File: src/rtl/latch_feeder_pkg.sv
// Shared types and default timing for the latch feeder.
// Holds the sequencer state encoding and a small helper used for sizing.
package latch_feeder_pkg;

    typedef enum logic [1:0] {
        IDLE  = 2'd0,
        SETUP = 2'd1,
        PULSE = 2'd2,
        HOLD  = 2'd3
    } fsm_state_t;

    localparam int DEF_DATA_W    = 8;
    localparam int DEF_DEPTH     = 4;
    localparam int DEF_SETUP_CYC = 1;
    localparam int DEF_EN_CYC    = 2;
    localparam int DEF_HOLD_CYC  = 1;

    function automatic int max3(input int a, input int b, input int c);
        int m;
        m = (a > b) ? a : b;
        return (m > c) ? m : c;
    endfunction

endpackage

File: src/rtl/sync_fifo.sv
// Single-clock FIFO with occupancy output; full/empty derive from the level count.
// Pointers wrap naturally because DEPTH is a power of two.
module sync_fifo #(
    parameter int DATA_W = 8,
    parameter int DEPTH  = 4,
    localparam int PTR_W = $clog2(DEPTH),
    localparam int LVL_W = $clog2(DEPTH) + 1
) (
    input  logic              clk,
    input  logic              rst,
    input  logic              push,
    input  logic              pop,
    input  logic [DATA_W-1:0] wr_data,
    output logic [DATA_W-1:0] rd_data,
    output logic              full,
    output logic              empty,
    output logic [LVL_W-1:0]  level
);

    logic [DATA_W-1:0] mem_r [DEPTH];
    logic [PTR_W-1:0]  wr_ptr_r;
    logic [PTR_W-1:0]  rd_ptr_r;
    logic [LVL_W-1:0]  level_r;
    logic              push_ok_s;
    logic              pop_ok_s;

    assign full      = (level_r == LVL_W'(DEPTH));
    assign empty     = (level_r == {LVL_W{1'b0}});
    assign push_ok_s = push && !full;
    assign pop_ok_s  = pop && !empty;
    assign rd_data   = mem_r[rd_ptr_r];
    assign level     = level_r;

    // Storage array: written only on an accepted push, never reset.
    always_ff @(posedge clk) begin
        if (push_ok_s) begin
            mem_r[wr_ptr_r] <= wr_data;
        end
    end

    // Pointer and occupancy tracking; reset discards all contents.
    always_ff @(posedge clk or posedge rst) begin
        if (rst) begin
            wr_ptr_r <= {PTR_W{1'b0}};
            rd_ptr_r <= {PTR_W{1'b0}};
            level_r  <= {LVL_W{1'b0}};
        end else begin
            if (push_ok_s) begin
                wr_ptr_r <= wr_ptr_r + PTR_W'(1);
            end
            if (pop_ok_s) begin
                rd_ptr_r <= rd_ptr_r + PTR_W'(1);
            end
            case ({push_ok_s, pop_ok_s})
                2'b10:   level_r <= level_r + LVL_W'(1);
                2'b01:   level_r <= level_r - LVL_W'(1);
                default: level_r <= level_r;
            endcase
        end
    end

endmodule

File: src/rtl/latch_feeder_8bit.sv
// Drives a level-sensitive latch from a buffered byte stream using a
// setup / enable-pulse / hold sequence with all latch-facing pins from flops.
module latch_feeder_8bit
    import latch_feeder_pkg::*;
#(
    parameter int DATA_W    = DEF_DATA_W,
    parameter int DEPTH     = DEF_DEPTH,
    parameter int SETUP_CYC = DEF_SETUP_CYC,
    parameter int EN_CYC    = DEF_EN_CYC,
    parameter int HOLD_CYC  = DEF_HOLD_CYC,
    localparam int LVL_W    = $clog2(DEPTH) + 1
) (
    input  logic              clk,
    input  logic              rst,
    input  logic [DATA_W-1:0] in_data,
    input  logic              in_valid,
    output logic              in_ready,
    output logic [DATA_W-1:0] lat_data,
    output logic              lat_en,
    output logic              busy,
    output logic [LVL_W-1:0]  level
);

    localparam int PH_W = $clog2(max3(SETUP_CYC, EN_CYC, HOLD_CYC)) + 1;

    fsm_state_t        state_r;
    fsm_state_t        state_nxt_s;
    logic [PH_W-1:0]   phase_r;
    logic [PH_W-1:0]   phase_nxt_s;
    logic              pop_s;
    logic              full_s;
    logic              empty_s;
    logic [DATA_W-1:0] head_s;
    logic [DATA_W-1:0] lat_data_r;
    logic              lat_en_r;
    logic              busy_r;

    sync_fifo #(
        .DATA_W (DATA_W),
        .DEPTH  (DEPTH)
    ) u_fifo (
        .clk     (clk),
        .rst     (rst),
        .push    (in_valid),
        .pop     (pop_s),
        .wr_data (in_data),
        .rd_data (head_s),
        .full    (full_s),
        .empty   (empty_s),
        .level   (level)
    );

    assign in_ready = !full_s;
    assign lat_data = lat_data_r;
    assign lat_en   = lat_en_r;
    assign busy     = busy_r;

    // Next-state and phase reload; the phase counter counts down to zero in each state.
    always_comb begin
        state_nxt_s = state_r;
        phase_nxt_s = phase_r;
        pop_s       = 1'b0;
        case (state_r)
            IDLE: begin
                if (!empty_s) begin
                    pop_s       = 1'b1;
                    state_nxt_s = SETUP;
                    phase_nxt_s = PH_W'(SETUP_CYC - 1);
                end else begin
                    state_nxt_s = IDLE;
                end
            end
            SETUP: begin
                if (phase_r == {PH_W{1'b0}}) begin
                    state_nxt_s = PULSE;
                    phase_nxt_s = PH_W'(EN_CYC - 1);
                end else begin
                    phase_nxt_s = phase_r - PH_W'(1);
                end
            end
            PULSE: begin
                if (phase_r == {PH_W{1'b0}}) begin
                    state_nxt_s = HOLD;
                    phase_nxt_s = PH_W'(HOLD_CYC - 1);
                end else begin
                    phase_nxt_s = phase_r - PH_W'(1);
                end
            end
            HOLD: begin
                if (phase_r == {PH_W{1'b0}}) begin
                    state_nxt_s = IDLE;
                    phase_nxt_s = {PH_W{1'b0}};
                end else begin
                    phase_nxt_s = phase_r - PH_W'(1);
                end
            end
            default: begin
                state_nxt_s = IDLE;
                phase_nxt_s = {PH_W{1'b0}};
            end
        endcase
    end

    // Sequencer state and output flops; lat_en is a pure flop so the latch never sees a decode glitch.
    always_ff @(posedge clk or posedge rst) begin
        if (rst) begin
            state_r    <= IDLE;
            phase_r    <= {PH_W{1'b0}};
            lat_data_r <= {DATA_W{1'b0}};
            lat_en_r   <= 1'b0;
            busy_r     <= 1'b0;
        end else begin
            state_r  <= state_nxt_s;
            phase_r  <= phase_nxt_s;
            lat_en_r <= (state_nxt_s == PULSE);
            busy_r   <= (state_nxt_s != IDLE);
            if (pop_s) begin
                lat_data_r <= head_s;
            end else begin
                lat_data_r <= lat_data_r;
            end
        end
    end

endmodule

File: config.mk
export PLATFORM = ihp-sg13g2
export DESIGN_NAME = latch_feeder_8bit
export DESIGN_NICKNAME = d
export VERILOG_FILES = /design/src/rtl/latch_feeder_pkg.sv /design/src/rtl/sync_fifo.sv /design/src/rtl/latch_feeder_8bit.sv
export SDC_FILE = /design/constraint.sdc
export NUM_CORES = 1
export LEC_CHECK = 0
export BUFFER_PORTS_ARGS = -buffer_cell sg13g2_buf_2
export CORE_MARGIN = 20
export CORE_UTILIZATION = 57
export DETAILED_ROUTE_END_ITERATION = 6
export HOLD_SLACK_MARGIN = 0.05
export MAX_ROUTING_LAYER = Metal4
export PLACE_DENSITY = 0.8
export SETUP_SLACK_MARGIN = 0.2
export SLEW_MARGIN = 40
export SYNTH_ARGS = -nofsm -noshare
export SYNTH_HDL_FRONTEND = slang
export SYNTH_HIERARCHICAL = 1
export SYNTH_SLANG_ARGS = --single-unit
File: constraint.sdc
create_clock -name clk -period 2.4 [get_ports clk]
set_clock_uncertainty 0.2 [all_clocks]
set_input_delay 0.24 -clock clk [delete_from_list [all_inputs] [get_ports clk]]
set_output_delay 0.24 -clock clk [all_outputs]
set_load 0.03 [all_outputs]
# After elaboration in Yosys (flattened, before gate mapping)
# Memories as Yosys holds them, arrays and structs flattened. A register that Yosys moved wholly into a read port is not among the register bits.
# Index checks and enable logic that the tools add are counted.
# op_classes
n_bitwise	0
n_mul	0
reduce_logical	10
shift	0
eq_ne	8
n_mux	14
add_sub_neg	5
magnitude_cmp	0
div	0
# op_table
cell	count
$mux W2	6
$eq A2 B2 Y1 const B	4
$pmux W2 S4	1
$pmux W2 S3	1
$pmux W3 S2	1
$mux W1	5
$add A2 B1 Y2 const B	2
$eq A2 B1 Y1 const B	2
$logic_not A2 Y1	2
$reduce_bool A2 Y1	2
$add A3 B1 Y3 const B	1
$eq A3 B3 Y1 const B	1
$logic_not A3 Y1	1
$sub A3 B1 Y3 const B	1
$logic_and A1 B1 Y1	2
$logic_not A1 Y1	2
$ne A2 B2 Y1 const B	1
$reduce_or A2 Y1	1
$sub A2 B1 Y2 const B	1
# word_totals
latch_bits	0
mem_count	1
wordCells	45
romBits	0
register_bits	13
ram_bits	32
# memory_table
name	depth	word_bits	read_ports	rd_ports_with_merged_regs	write_ports	line	text
u_fifo.mem_r	4	8	1	1	1	sync_fifo.sv:20	logic [DATA_W-1:0] mem_r [DEPTH];

# Longest topological paths before layout
# Gate-level depths: netlist of run 1.
# depth
ltp_word	6
depth_mapped	9

# Cells and area by module
# The synthesis of run 1 kept the hierarchy.
# by_module_without_submodules
module	instances	cells_per_inst	seq_area_each_um2	area_each_um2
sync_fifo	1	123	1910.6	3293.1
latch_feeder_8bit	1	47	685.8	1090.4

# Least setup slack after synthesis of run 1
# Ideal clock, no wire load.
# synth_path
path_kind	reg-to-reg
from	register u_fifo.level_r[2] (netlist: u_fifo/level[2])
to	register u_fifo.level_r[1] (netlist: u_fifo/level[1])
required_ns	2.080
setup_slack_ns	0.788
path_buffers	2
period_less_slack_ns	1.612
arrival_ns	1.292
path_stages_with_launch	9
cell_sequence	dfrbpq_1 > nor3_1 > nor3_2 > buf_8 > buf_1 > nor2b_1 > and2_1 > o21ai_1 > nor2b_1
# synth_via
elab_chain_len	6
# synth_lines
item	line	text
start, declared	sync_fifo.sv:23	logic [LVL_W-1:0] level_r;
start signal, assigned	sync_fifo.sv:46	level_r <= {LVL_W{1'b0}};
start signal, assigned	sync_fifo.sv:55	2'b10: level_r <= level_r + LVL_W'(1);
start signal, assigned	sync_fifo.sv:56	2'b01: level_r <= level_r - LVL_W'(1);
$logic_not A3 Y1 *	sync_fifo.sv:28	assign empty = (level_r == {LVL_W{1'b0}});
via empty_s	latch_feeder_8bit.sv:32	logic empty_s;
$mux W1 *	latch_feeder_8bit.sv:65	if (!empty_s) begin
$mux W1 *	latch_feeder_8bit.sv:63	case (state_r)
via pop_s	latch_feeder_8bit.sv:30	logic pop_s;
$logic_and A1 B1 Y1 *	sync_fifo.sv:30	assign pop_ok_s = pop && !empty;
$eq A2 B1 Y1 or $eq A2 B2 Y1 (tied branches)	sync_fifo.sv:54	case ({push_ok_s, pop_ok_s})
$pmux W3 S2 or $reduce_bool A2 Y1 (tied branches)	--	
# Mark *: on every way through the listed nets, which the timed path passes. The rest lies on a longest branch.
# A chain may end at the register's enable or synchronous reset.

# Worst setup path after layout of run 1
# layout_path
from	register u_fifo.level_r[2] (netlist: u_fifo/level[2])
to	register u_fifo.level_r[2] (netlist: u_fifo/level[2])
# layout_via
elab_chain_len	6
# layout_lines
item	line
$logic_not A3 Y1 *	sync_fifo.sv:28
via empty_s	latch_feeder_8bit.sv:32
$mux W1	latch_feeder_8bit.sv:65
$mux W1	latch_feeder_8bit.sv:63
$logic_and A1 B1 Y1 *	sync_fifo.sv:30
$eq A2 B1 Y1 or $eq A2 B2 Y1 (tied branches)	sync_fifo.sv:54
$pmux W3 S2 or $reduce_bool A2 Y1 (tied branches)	--
# Marked as above.

==> impl_results.md, run 1 <==
- Status: complete, no violations
- Worst path required time: 2.31 ns
- Pre-Repair DR Iteration Count: 4
- Initial antenna violation count: 0
- Worst-path fanout max: 8
- Netlist cell types: 26
- FF-to-FF setup slack: 0.70 ns
- Maxcap violations: 0
- Max-fanout violation count: 0
- NumNets Final: 258
- Diodes inserted: 0
- Fraction of the cycle the final worst path needs: 0.707
- Pin count of the biggest net entering global routing: 9
- Post-route DRC: 0
- GRT Residual Overflow: 0
- CTS root buf: buf_4
- Largest family of logic cells by synthesized area: multiplexers
- Starting Density: 0.603
- Maximum VDD drop: 5.43 mV
- CTS tree: done
- Drt total wl: 6.55 mm
- Metal4 usage: 0
- Largest area contributor in the netlist: dfrbpq_1
- Post-synthesis compound-gate area fraction: 0.0244
- Die ar.: 16300 µm²
- Vias in the first global route: 1597
- Share of cells above drive strength 1: 0.165
- # placed instances: 228
- Vias: 1491
- TritonCTS buffer count: 9
- Vert. Die Dim: 128 µm
- Worst setup SP type: register
- Setup Crit Path Kind: register to register
- Most frequent cells after synthesis: dfrbpq_1, mux2_1, mux4_1, inv_1, nor2_1
- Critical R2R Capture: u_fifo/level[2]
- Post-CTS Setup Bufs: 0
- Placed Area: 4800 µm²
- DRT iter0 DRCs: 72
- HP Start: in_valid
- First-pass GRT wire length: 10.4 mm
- Hold Crit Depth: 4
- Fmax: 589 MHz
- Mux cell area share after synthesis: 0.243
- Setup TNS: 0 ns
- Gr usage total: 0.0823
- Final instance area: 5070 µm²
- Chip Width: 128 µm
- # fillers: 296
- Setup Viol. Count Final: 0
- Hold Crit Class: primary input to register
- Seq/Total Area, Yosys: 0.592
- Top post-synthesis cells by area: dfrbpq_1, mux2_1, mux4_1
- Grt Metal2 use: 0.157
- Gp weighted congestion: 0.594
- Post-synthesis register bit count: 53
- Post-DP HPWL: 4.93 mm
- Syn_area_per_cell: 25.8 µm²
- Routed length per instance: 26.4 µm
- Post-synth top area share: 0.592
- R2r worst-path depth: 7
- Final min period: 1.70 ns
- N_taps: 0
- Unrepaired setup endpoints after global routing: no
- Mapped Cells: 170
- Site Rows: 22
- Slew headroom: 0.757
- Crit path DAT: 1.60 ns
- Xor and xnor area share after synthesis: 0.0199
- Top-count cell post-synth: dfrbpq_1
- FF-to-FF Start: u_fifo/level[2]
- Slew @ Worst Pin: 0.609 ns
- Core area: 7260 µm²
- Cts hold-fix bufs: 8
- Clock tree sinks: 53
- Antenna Nets Post-Route: 0
- Metal3 usage: 0.0884
- Slew Limit Fails: 0
- Area delta synth->final: 15.8%
- CP endpoint kind: register
- Post-cts gate resize count: 0
- Longest Clk Path Bufs: 2
- H-Tree Level Count: 3
- Layout Cells excl Fill: 248
- Vias per cell: 6.01
- PwrDens: 663 nW/µm²
- IO buf count: 24
- Leakage Power: 173 nW
- Final hold vios: 0
- Simple-gate area share of the yosys netlist: 0.0799
- Clk Latency, worst-skew pair: 0.23 ns
- Top FF cell, synth: dfrbpq_1
- I/O pin total: 25
- Number of synthesis warnings: 4
- Worst hold endpoint: u_fifo/wr_ptr_r[0]
- Mapped cell area: 4380 µm²
- Clk pin slew, worst setup/hold paths: 0.05 ns
- Gr busiest metal: Metal2
-- layout make-up --
type / count / area [µm²] / area share
sequential: 53 / 2600 / 0.512
timing repair buffer: 41 / 414 / 0.0815
inverter: 9 / 74.4 / 0.0147
multi-input combinational: 101 / 1610 / 0.317
clock inverter: 3 / 16.3 / 0.00322
tie: 32 / 232 / 0.0458
clock buffer: 9 / 131 / 0.0257
-- cells by family after synthesis --
group,count (synthesis)
mux,50
buf+inv,15
flops,53
xor+xnor,6
simple gates,34
other cells,1
compound gates,11
-- how the worst max path moves through the flow --
| stage | endpoint | from | slack (ns) | cells past startpoint |
|---|---|---|---|---|
| floorplan | u_fifo/level[1] | u_fifo/level[2] | 0.79 | 8 |
| global placement | u_fifo/level[1] | u_fifo/level[2] | 0.85 | 7 |
| detailed placement | u_fifo/level[2] | u_fifo/level[2] | 0.72 | 7 |
| CTS | u_fifo/level[2] | u_fifo/level[2] | 0.70 | 7 |
| global route | u_fifo/level[1] | u_fifo/level[2] | 0.55 | 7 |
| finish | u_fifo/level[2] | u_fifo/level[2] | 0.70 | 7 |
-- stage by stage --
stage          utilization  setup slack, ns  hold slack [ns]  power [mW]
2_1_floorplan            -            0.788           0.0768        2.82
3_5_place_dp         0.660            0.718           0.0979        3.06
4_1_cts              0.699            0.696           0.0923        3.39
3_3_place_gp         0.660            0.845           0.0951        3.00
6_report             0.699            0.703            0.103        3.36
5_1_grt              0.699            0.547           0.0973        3.52
-- routing by layer --
metal / wire length (µm) / vias up
Metal5: 0 / -
Metal4: 147 / 0
Metal3: 2730 / 28
Metal2: 3670 / 684
Metal1: - / 779
-- state kept, by name, indices dropped and copies added (netlist names) --
signal,count
lat_data,8
u_fifo/wr_ptr_r,2
u_fifo/mem_r,32
state_r,2
u_fifo/rd_ptr_r,2
u_fifo/level,3
phase_r,2
busy,1
lat_en,1
-- critical path: stages (launching register included) --
cell and delay [ns]:
dfrbpq_1 0.28, nor3_1 0.38, nor3_2 0.12, buf_1 0.18, nor2b_1 0.12, and2_1 0.15, o21ai_1 0.09, nor2_1 0.06
-- where the power goes --
| part | internal (mW) | total [mW] | switching [mW] |
|---|---|---|---|
| clock network | 0.142 | 0.320 | 0.178 |
| logic | 0.602 | 1.06 | 0.459 |
| registers | 1.80 | 1.98 | 0.187 |
| total | 2.54 | 3.36 | 0.824 |
-- placed cells by master, fill, tap and decap left out --
master	count
dlygate4sd3_1	8
nor4_2	2
xnor2_1	5
nor2_1	7
and2_1	3
mux2_1	42
nand3_1	3
nand2b_1	4
buf_4	9
buf_1	9
tiehi	32
xor2_1	1
o21ai_1	6
a22oi_1	2
nor3_1	4
inv_1	10
nand2_1	3
a21o_1	1
inv_8	2
mux4_1	8
a21oi_1	2
buf_2	24
nor2b_1	2
nor3_2	4
nand3b_1	1
dfrbpq_1	53
nand4_1	1
No activity file was read; power rests on OpenSTA's default activity.
==> inputs of run 2 (changes only) <==
Clock period 2.4 ns to 1.61 ns, I/O delays scaled along.
==> run 2 against run 1 <==
  * Flip-flop and latch count unchanged
  * Largest cell class unchanged
  * Non-clock buffer count up 12
  * First-iteration DRC count down 1.4%
  * Sequential power up 51%
  * Clock-buffer cell count unchanged
  * Highest routed layer unchanged
==> impl_results.md, run 2 (synthesis gave the netlist of run 1 again) <==
- Die ar.: 16300 µm²
- Final Power: 5.14 mW
- Maximum VDD drop: 5.14 mV
- Final design utilization: 0.719
- Final hold vios: 0
- TritonCTS buffer count: 9
- PwrDens: 985 nW/µm²
- Vias: 1582
- First-pass GRT wire length: 11.2 mm
- HP Start: in_valid
- Fmax: 735 MHz
- Setup TNS: 0 ns
- Clock tree sinks: 53
- GRT Residual Overflow: 0
- Unrepaired setup endpoints after global routing: no
- Antenna Nets Post-Route: 0
- Worst path required time: 1.52 ns
- Share of cells above drive strength 1: 0.188
- Routed length per instance: 27.3 µm
- Post-DP HPWL: 5.36 mm
- Pre-Repair DR Iteration Count: 4
- Vert. Die Dim: 128 µm
- I/O pin total: 25
- Initial antenna violation count: 0
- Fraction of the cycle the final worst path needs: 0.845
- Worst setup margin: 0.250 ns
- Clk pin slew, worst setup/hold paths: 0.05 ns
- FF-to-FF setup slack: 0.25 ns
- Setup Crit Path Kind: register to register
- Leakage Power: 166 nW
- Diodes inserted: 0
- Metal3 Wirelength: 2.96 mm
- # placed instances: 233
- Reg with most FFs: u_fifo/mem_r
- Starting Density: 0.603
- CTS tree: done
- Critical R2R Capture: u_fifo/level[1]
- Layout Cells excl Fill: 260
- Hold Crit Class: primary input to register
- Crit path DAT: 1.27 ns
- Slew headroom: 0.885
- R2r worst-path depth: 7
- Gp weighted congestion: 0.587
- Core area: 7260 µm²
- Metal4 wire length: 178 µm
- Vias per cell: 6.08
- IO buf count: 24
- H-Tree Level Count: 3
- Longest Clk Path Bufs: 2
- Max-fanout violation count: 0
- Wire length on Metal2: 3.96 mm
- Site Rows: 22
- Final min period: 1.36 ns
- Worst setup SP type: register
- NumNets Final: 270
- Hold Crit Depth: 3
- Slew @ Worst Pin: 0.288 ns
- Chip Width: 128 µm
- Pin count of the biggest net entering global routing: 9
- Worst-path fanout max: 7
- Max reg flops: 32
- DRT iter0 DRCs: 71
- Clk Latency, worst-skew pair: 0.23 ns
- Status: complete, no violations
- Most frequent cells in the layout: dfrbpq_1, mux2_1, tiehi, buf_2, buf_1
- Area delta synth->final: 19.1%
- Worst hold endpoint: u_fifo/level[0]
- Vias in the first global route: 1704
- Post-route DRC: 0
- Commonest non-fill, non-tap cell in the layout: dfrbpq_1
- CTS root buf: buf_4
- Setup Viol. Count Final: 0
- CP endpoint kind: register
- Dpl ws: 0.168 ns
- Gr usage total: 0.0878
- Slew Limit Fails: 0
- N_taps: 0
- FF-to-FF Start: u_fifo/level[2]
- Maxcap violations: 0
- Drt total wl: 7.10 mm
## run 2: cell count changes in the layout (fill, tap and decap cells not counted)
cell,delta
nor3_1,-1
dfrbpq_1,-3
buf_1,+7
buf_8,+2
dlygate4sd3_1,+1
buf_2,+2
dfrbpq_2,+3
nor3_2,+1
## run 2: worst max path at each step
stage               slack, ns       startpoint                 end  depth (start not counted)
global route             0.20  u_fifo/level[2]     u_fifo/level[1]                          7
detailed placement       0.17         in_valid  u_fifo/mem_r[1][1]                          4
floorplan                0.22  u_fifo/level[1]     u_fifo/level[1]                          9
CTS                      0.21  u_fifo/level[2]  u_fifo/mem_r[3][0]                          5
global placement         0.23         in_valid  u_fifo/mem_r[1][2]                          4
finish                   0.25  u_fifo/level[2]     u_fifo/level[1]                          7
## run 2: routing by layer
layer | global-route usage | part of all wire | vias to the layer above
Metal5 | - | 0 | -
Metal4 | 0 | 0.025 | 0
Metal3 | 0.0913 | 0.42 | 43
Metal2 | 0.171 | 0.56 | 738
Metal1 | - | - | 801
## run 2: critical path: stages (launching register included)
cell,delay [ns]
dfrbpq_2,0.27
nor3_2,0.07
nor3_2,0.18
buf_2,0.14
nor2b_1,0.06
and2_1,0.11
o21ai_1,0.10
nor2b_1,0.11
## run 2: through the flow
| step | area, µm² | hold slack (ns) |
|---|---|---|
| 4_1_cts | 5160 | 0.0905 |
| 5_1_grt | 5220 | 0.0947 |
| 2_1_floorplan | 4620 | 0.0768 |
| 3_5_place_dp | 4860 | 0.0994 |
| 6_report | 5220 | 0.0933 |
| 3_3_place_gp | 4860 | 0.0928 |
## run 2: layout make-up
cell class              count  area, µm²
clock inverters             3       16.3
inverters                   9       74.4
repair buffers             53        546
clock buffers               9        131
multi-input cells         101       1620
fillers                   296       2040
flip-flops and latches     53       2600
tie cells                  32        232
## run 2: report_power, final
part	switching (mW)	internal, mW
clock	0.276	0.212
combinational	0.713	0.955
sequential	0.299	2.68
## run 2: timing repair
item | 4_1_cts | 5_1_grt
setup buffers | 0 | 6
gates resized for setup | 0 | 1
hold buffers | 9 | 0
setup endpoints to repair | 0 | 20
hold endpoints to repair | 33 | 0
==> inputs of run 3 (changes only) <==
Clock period 1.61 ns to 1.4 ns, I/O delays scaled along.
==> run 3 against run 2 <==
  * Global-route usage grew 0.15 points
  * Maximum frequency rose by 6.9%
  * Core utilization increased by 3.0 points
  * Hold slack lost 0.049 ns
  * Sequential share of layout area decreased by 2.0 points
  * Die area stayed put
  * First-iteration DRC count increased by 5.6%
  * Highest routed layer unchanged
==> impl_results.md, run 3 (synthesis gave the netlist of run 1 again) <==
- Pin count of the biggest net entering global routing: 9
- Layout Cells excl Fill: 270
- Share of cells above drive strength 1: 0.252
- Gp weighted congestion: 0.580
- IO buf count: 24
- Metal3 Wirelength: 2.92 mm
- Unrepaired setup endpoints after global routing: yes
- Max-fanout violation count: 0
- Wire length on Metal2: 4.34 mm
- Reg with most FFs: u_fifo/mem_r
- Fraction of the cycle the final worst path needs: 0.909
- Antenna Nets Post-Route: 0
- CTS tree: done
- Final hold vios: 0
- I/O pin total: 25
- Commonest non-fill, non-tap cell in the layout: dfrbpq_1
- Setup Crit Path Kind: register to register
- First-pass GRT wire length: 11.3 mm
- Maxcap violations: 0
- Die ar.: 16300 µm²
- Clk Latency, worst-skew pair: 0.23 ns
- GRT Residual Overflow: 0
- Clk pin slew, worst setup/hold paths: 0.05 ns
- Leakage Power: 160 nW
- Vert. Die Dim: 128 µm
- H-Tree Level Count: 3
- Vias: 1613
- Clock tree sinks: 53
- Chip Width: 128 µm
- Final min period: 1.27 ns
- # fillers: 282
- Final Power: 6.10 mW
- Gr usage total: 0.0893
- CTS root buf: buf_4
- Final instance area: 5440 µm²
- Diodes inserted: 0
- Setup Viol. Count Final: 0
- Initial antenna violation count: 0
- N_taps: 0
- Setup TNS: 0 ns
- Worst path required time: 1.32 ns
- DRT iter0 DRCs: 75
- Fmax: 786 MHz
- Top Layer Used: Metal4
- Worst setup SP type: register
- Core area: 7260 µm²
- Most frequent cells in the layout: dfrbpq_1, mux2_1, buf_2, tiehi, buf_1
- Vias per cell: 5.97
- CP endpoint kind: register
- # placed instances: 231
- Slew Limit Fails: 0
- Worst-path fanout max: 4
- NumNets Final: 280
- Site Rows: 22
- Hold Crit Class: primary input to register
- Max reg flops: 32
- Routed length per instance: 27.4 µm
- Area delta synth->final: 24.0%
- Crit path DAT: 1.19 ns
- Slew headroom: 0.917
- Cts hold-fix bufs: 9
- Status: complete, no violations
- Pre-Repair DR Iteration Count: 4
- PwrDens: 1120 nW/µm²
- TritonCTS buffer count: 9
- Placed Area: 4850 µm²
- Vias in the first global route: 1730
- Drt total wl: 7.40 mm
- Longest Clk Path Bufs: 2
- Slew @ Worst Pin: 0.209 ns
- Maximum VDD drop: 5.81 mV
- Worst setup margin: 0.127 ns
- Dpl ws: -0.0193 ns
- Starting Density: 0.603
- Metal4 wire length: 144 µm
- Post-route DRC: 0
- Post-DP HPWL: 4.99 mm
==> run 3: area by class of cell <==
class	instances	area [µm²]	area share
clock inverters	3	16.3	0.00300
repair buffers	63	742	0.137
flip-flops and latches	53	2600	0.479
tie cells	32	232	0.0427
multi-input cells	101	1640	0.301
inverters	9	74.4	0.0137
clock buffers	9	131	0.0240
==> run 3: critical path: stages, from the launching register on <==
cell and delay, ns:
dfrbpq_2 0.21, buf_8 0.08, inv_8 0.02, nor3_2 0.03, buf_2 0.09, buf_2 0.08
nor3_2 0.10, buf_2 0.12, buf_8 0.08, mux2_1 0.15
==> run 3: what timing repair did <==
item / 4_1_cts / 5_1_grt
setup endpoints to repair: 36 / 30
endpoints found under the hold margin: 34 / 1
setup buffers: 13 / 5
resized for setup: 5 / 11
pin swaps: 7 / 4
==> run 3: where the power goes <==
part	total [mW]	switching, mW	internal [mW]
Combinational	2.14	0.899	1.24
Sequential	3.40	0.309	3.09
Clock	0.558	0.315	0.243
==> run 3: worst paths after layout <==
path / end / slack, ns / from / cells after the start
min reg2reg: u_fifo/rd_ptr_r[1] / 0.12 / u_fifo/rd_ptr_r[1] / 1
max in group asynchronous: lat_data[1] / 0.72 / rst / 3
max reg2reg: u_fifo/mem_r[1][6] / 0.13 / u_fifo/level[2] / 9
max: u_fifo/mem_r[1][6] / 0.13 / u_fifo/level[2] / 9
min in group asynchronous: state_r[1] / 0.06 / rst / 2
min: u_fifo/wr_ptr_r[1] / 0.04 / in_valid / 4
==> run 3: stage by stage <==
stage / hold WS (ns) / util
2_1_floorplan: 0.0692 / -
3_3_place_gp: 0.0883 / 0.668
3_5_place_dp: 0.102 / 0.668
4_1_cts: 0.0336 / 0.733
5_1_grt: 0.0358 / 0.748
6_report: 0.0440 / 0.748
==> run 3: metal layers <==
layer   vias up  track usage
Metal5        -            -
Metal4        0            0
Metal3       28       0.0897
Metal2      760        0.178
Metal1      825            -
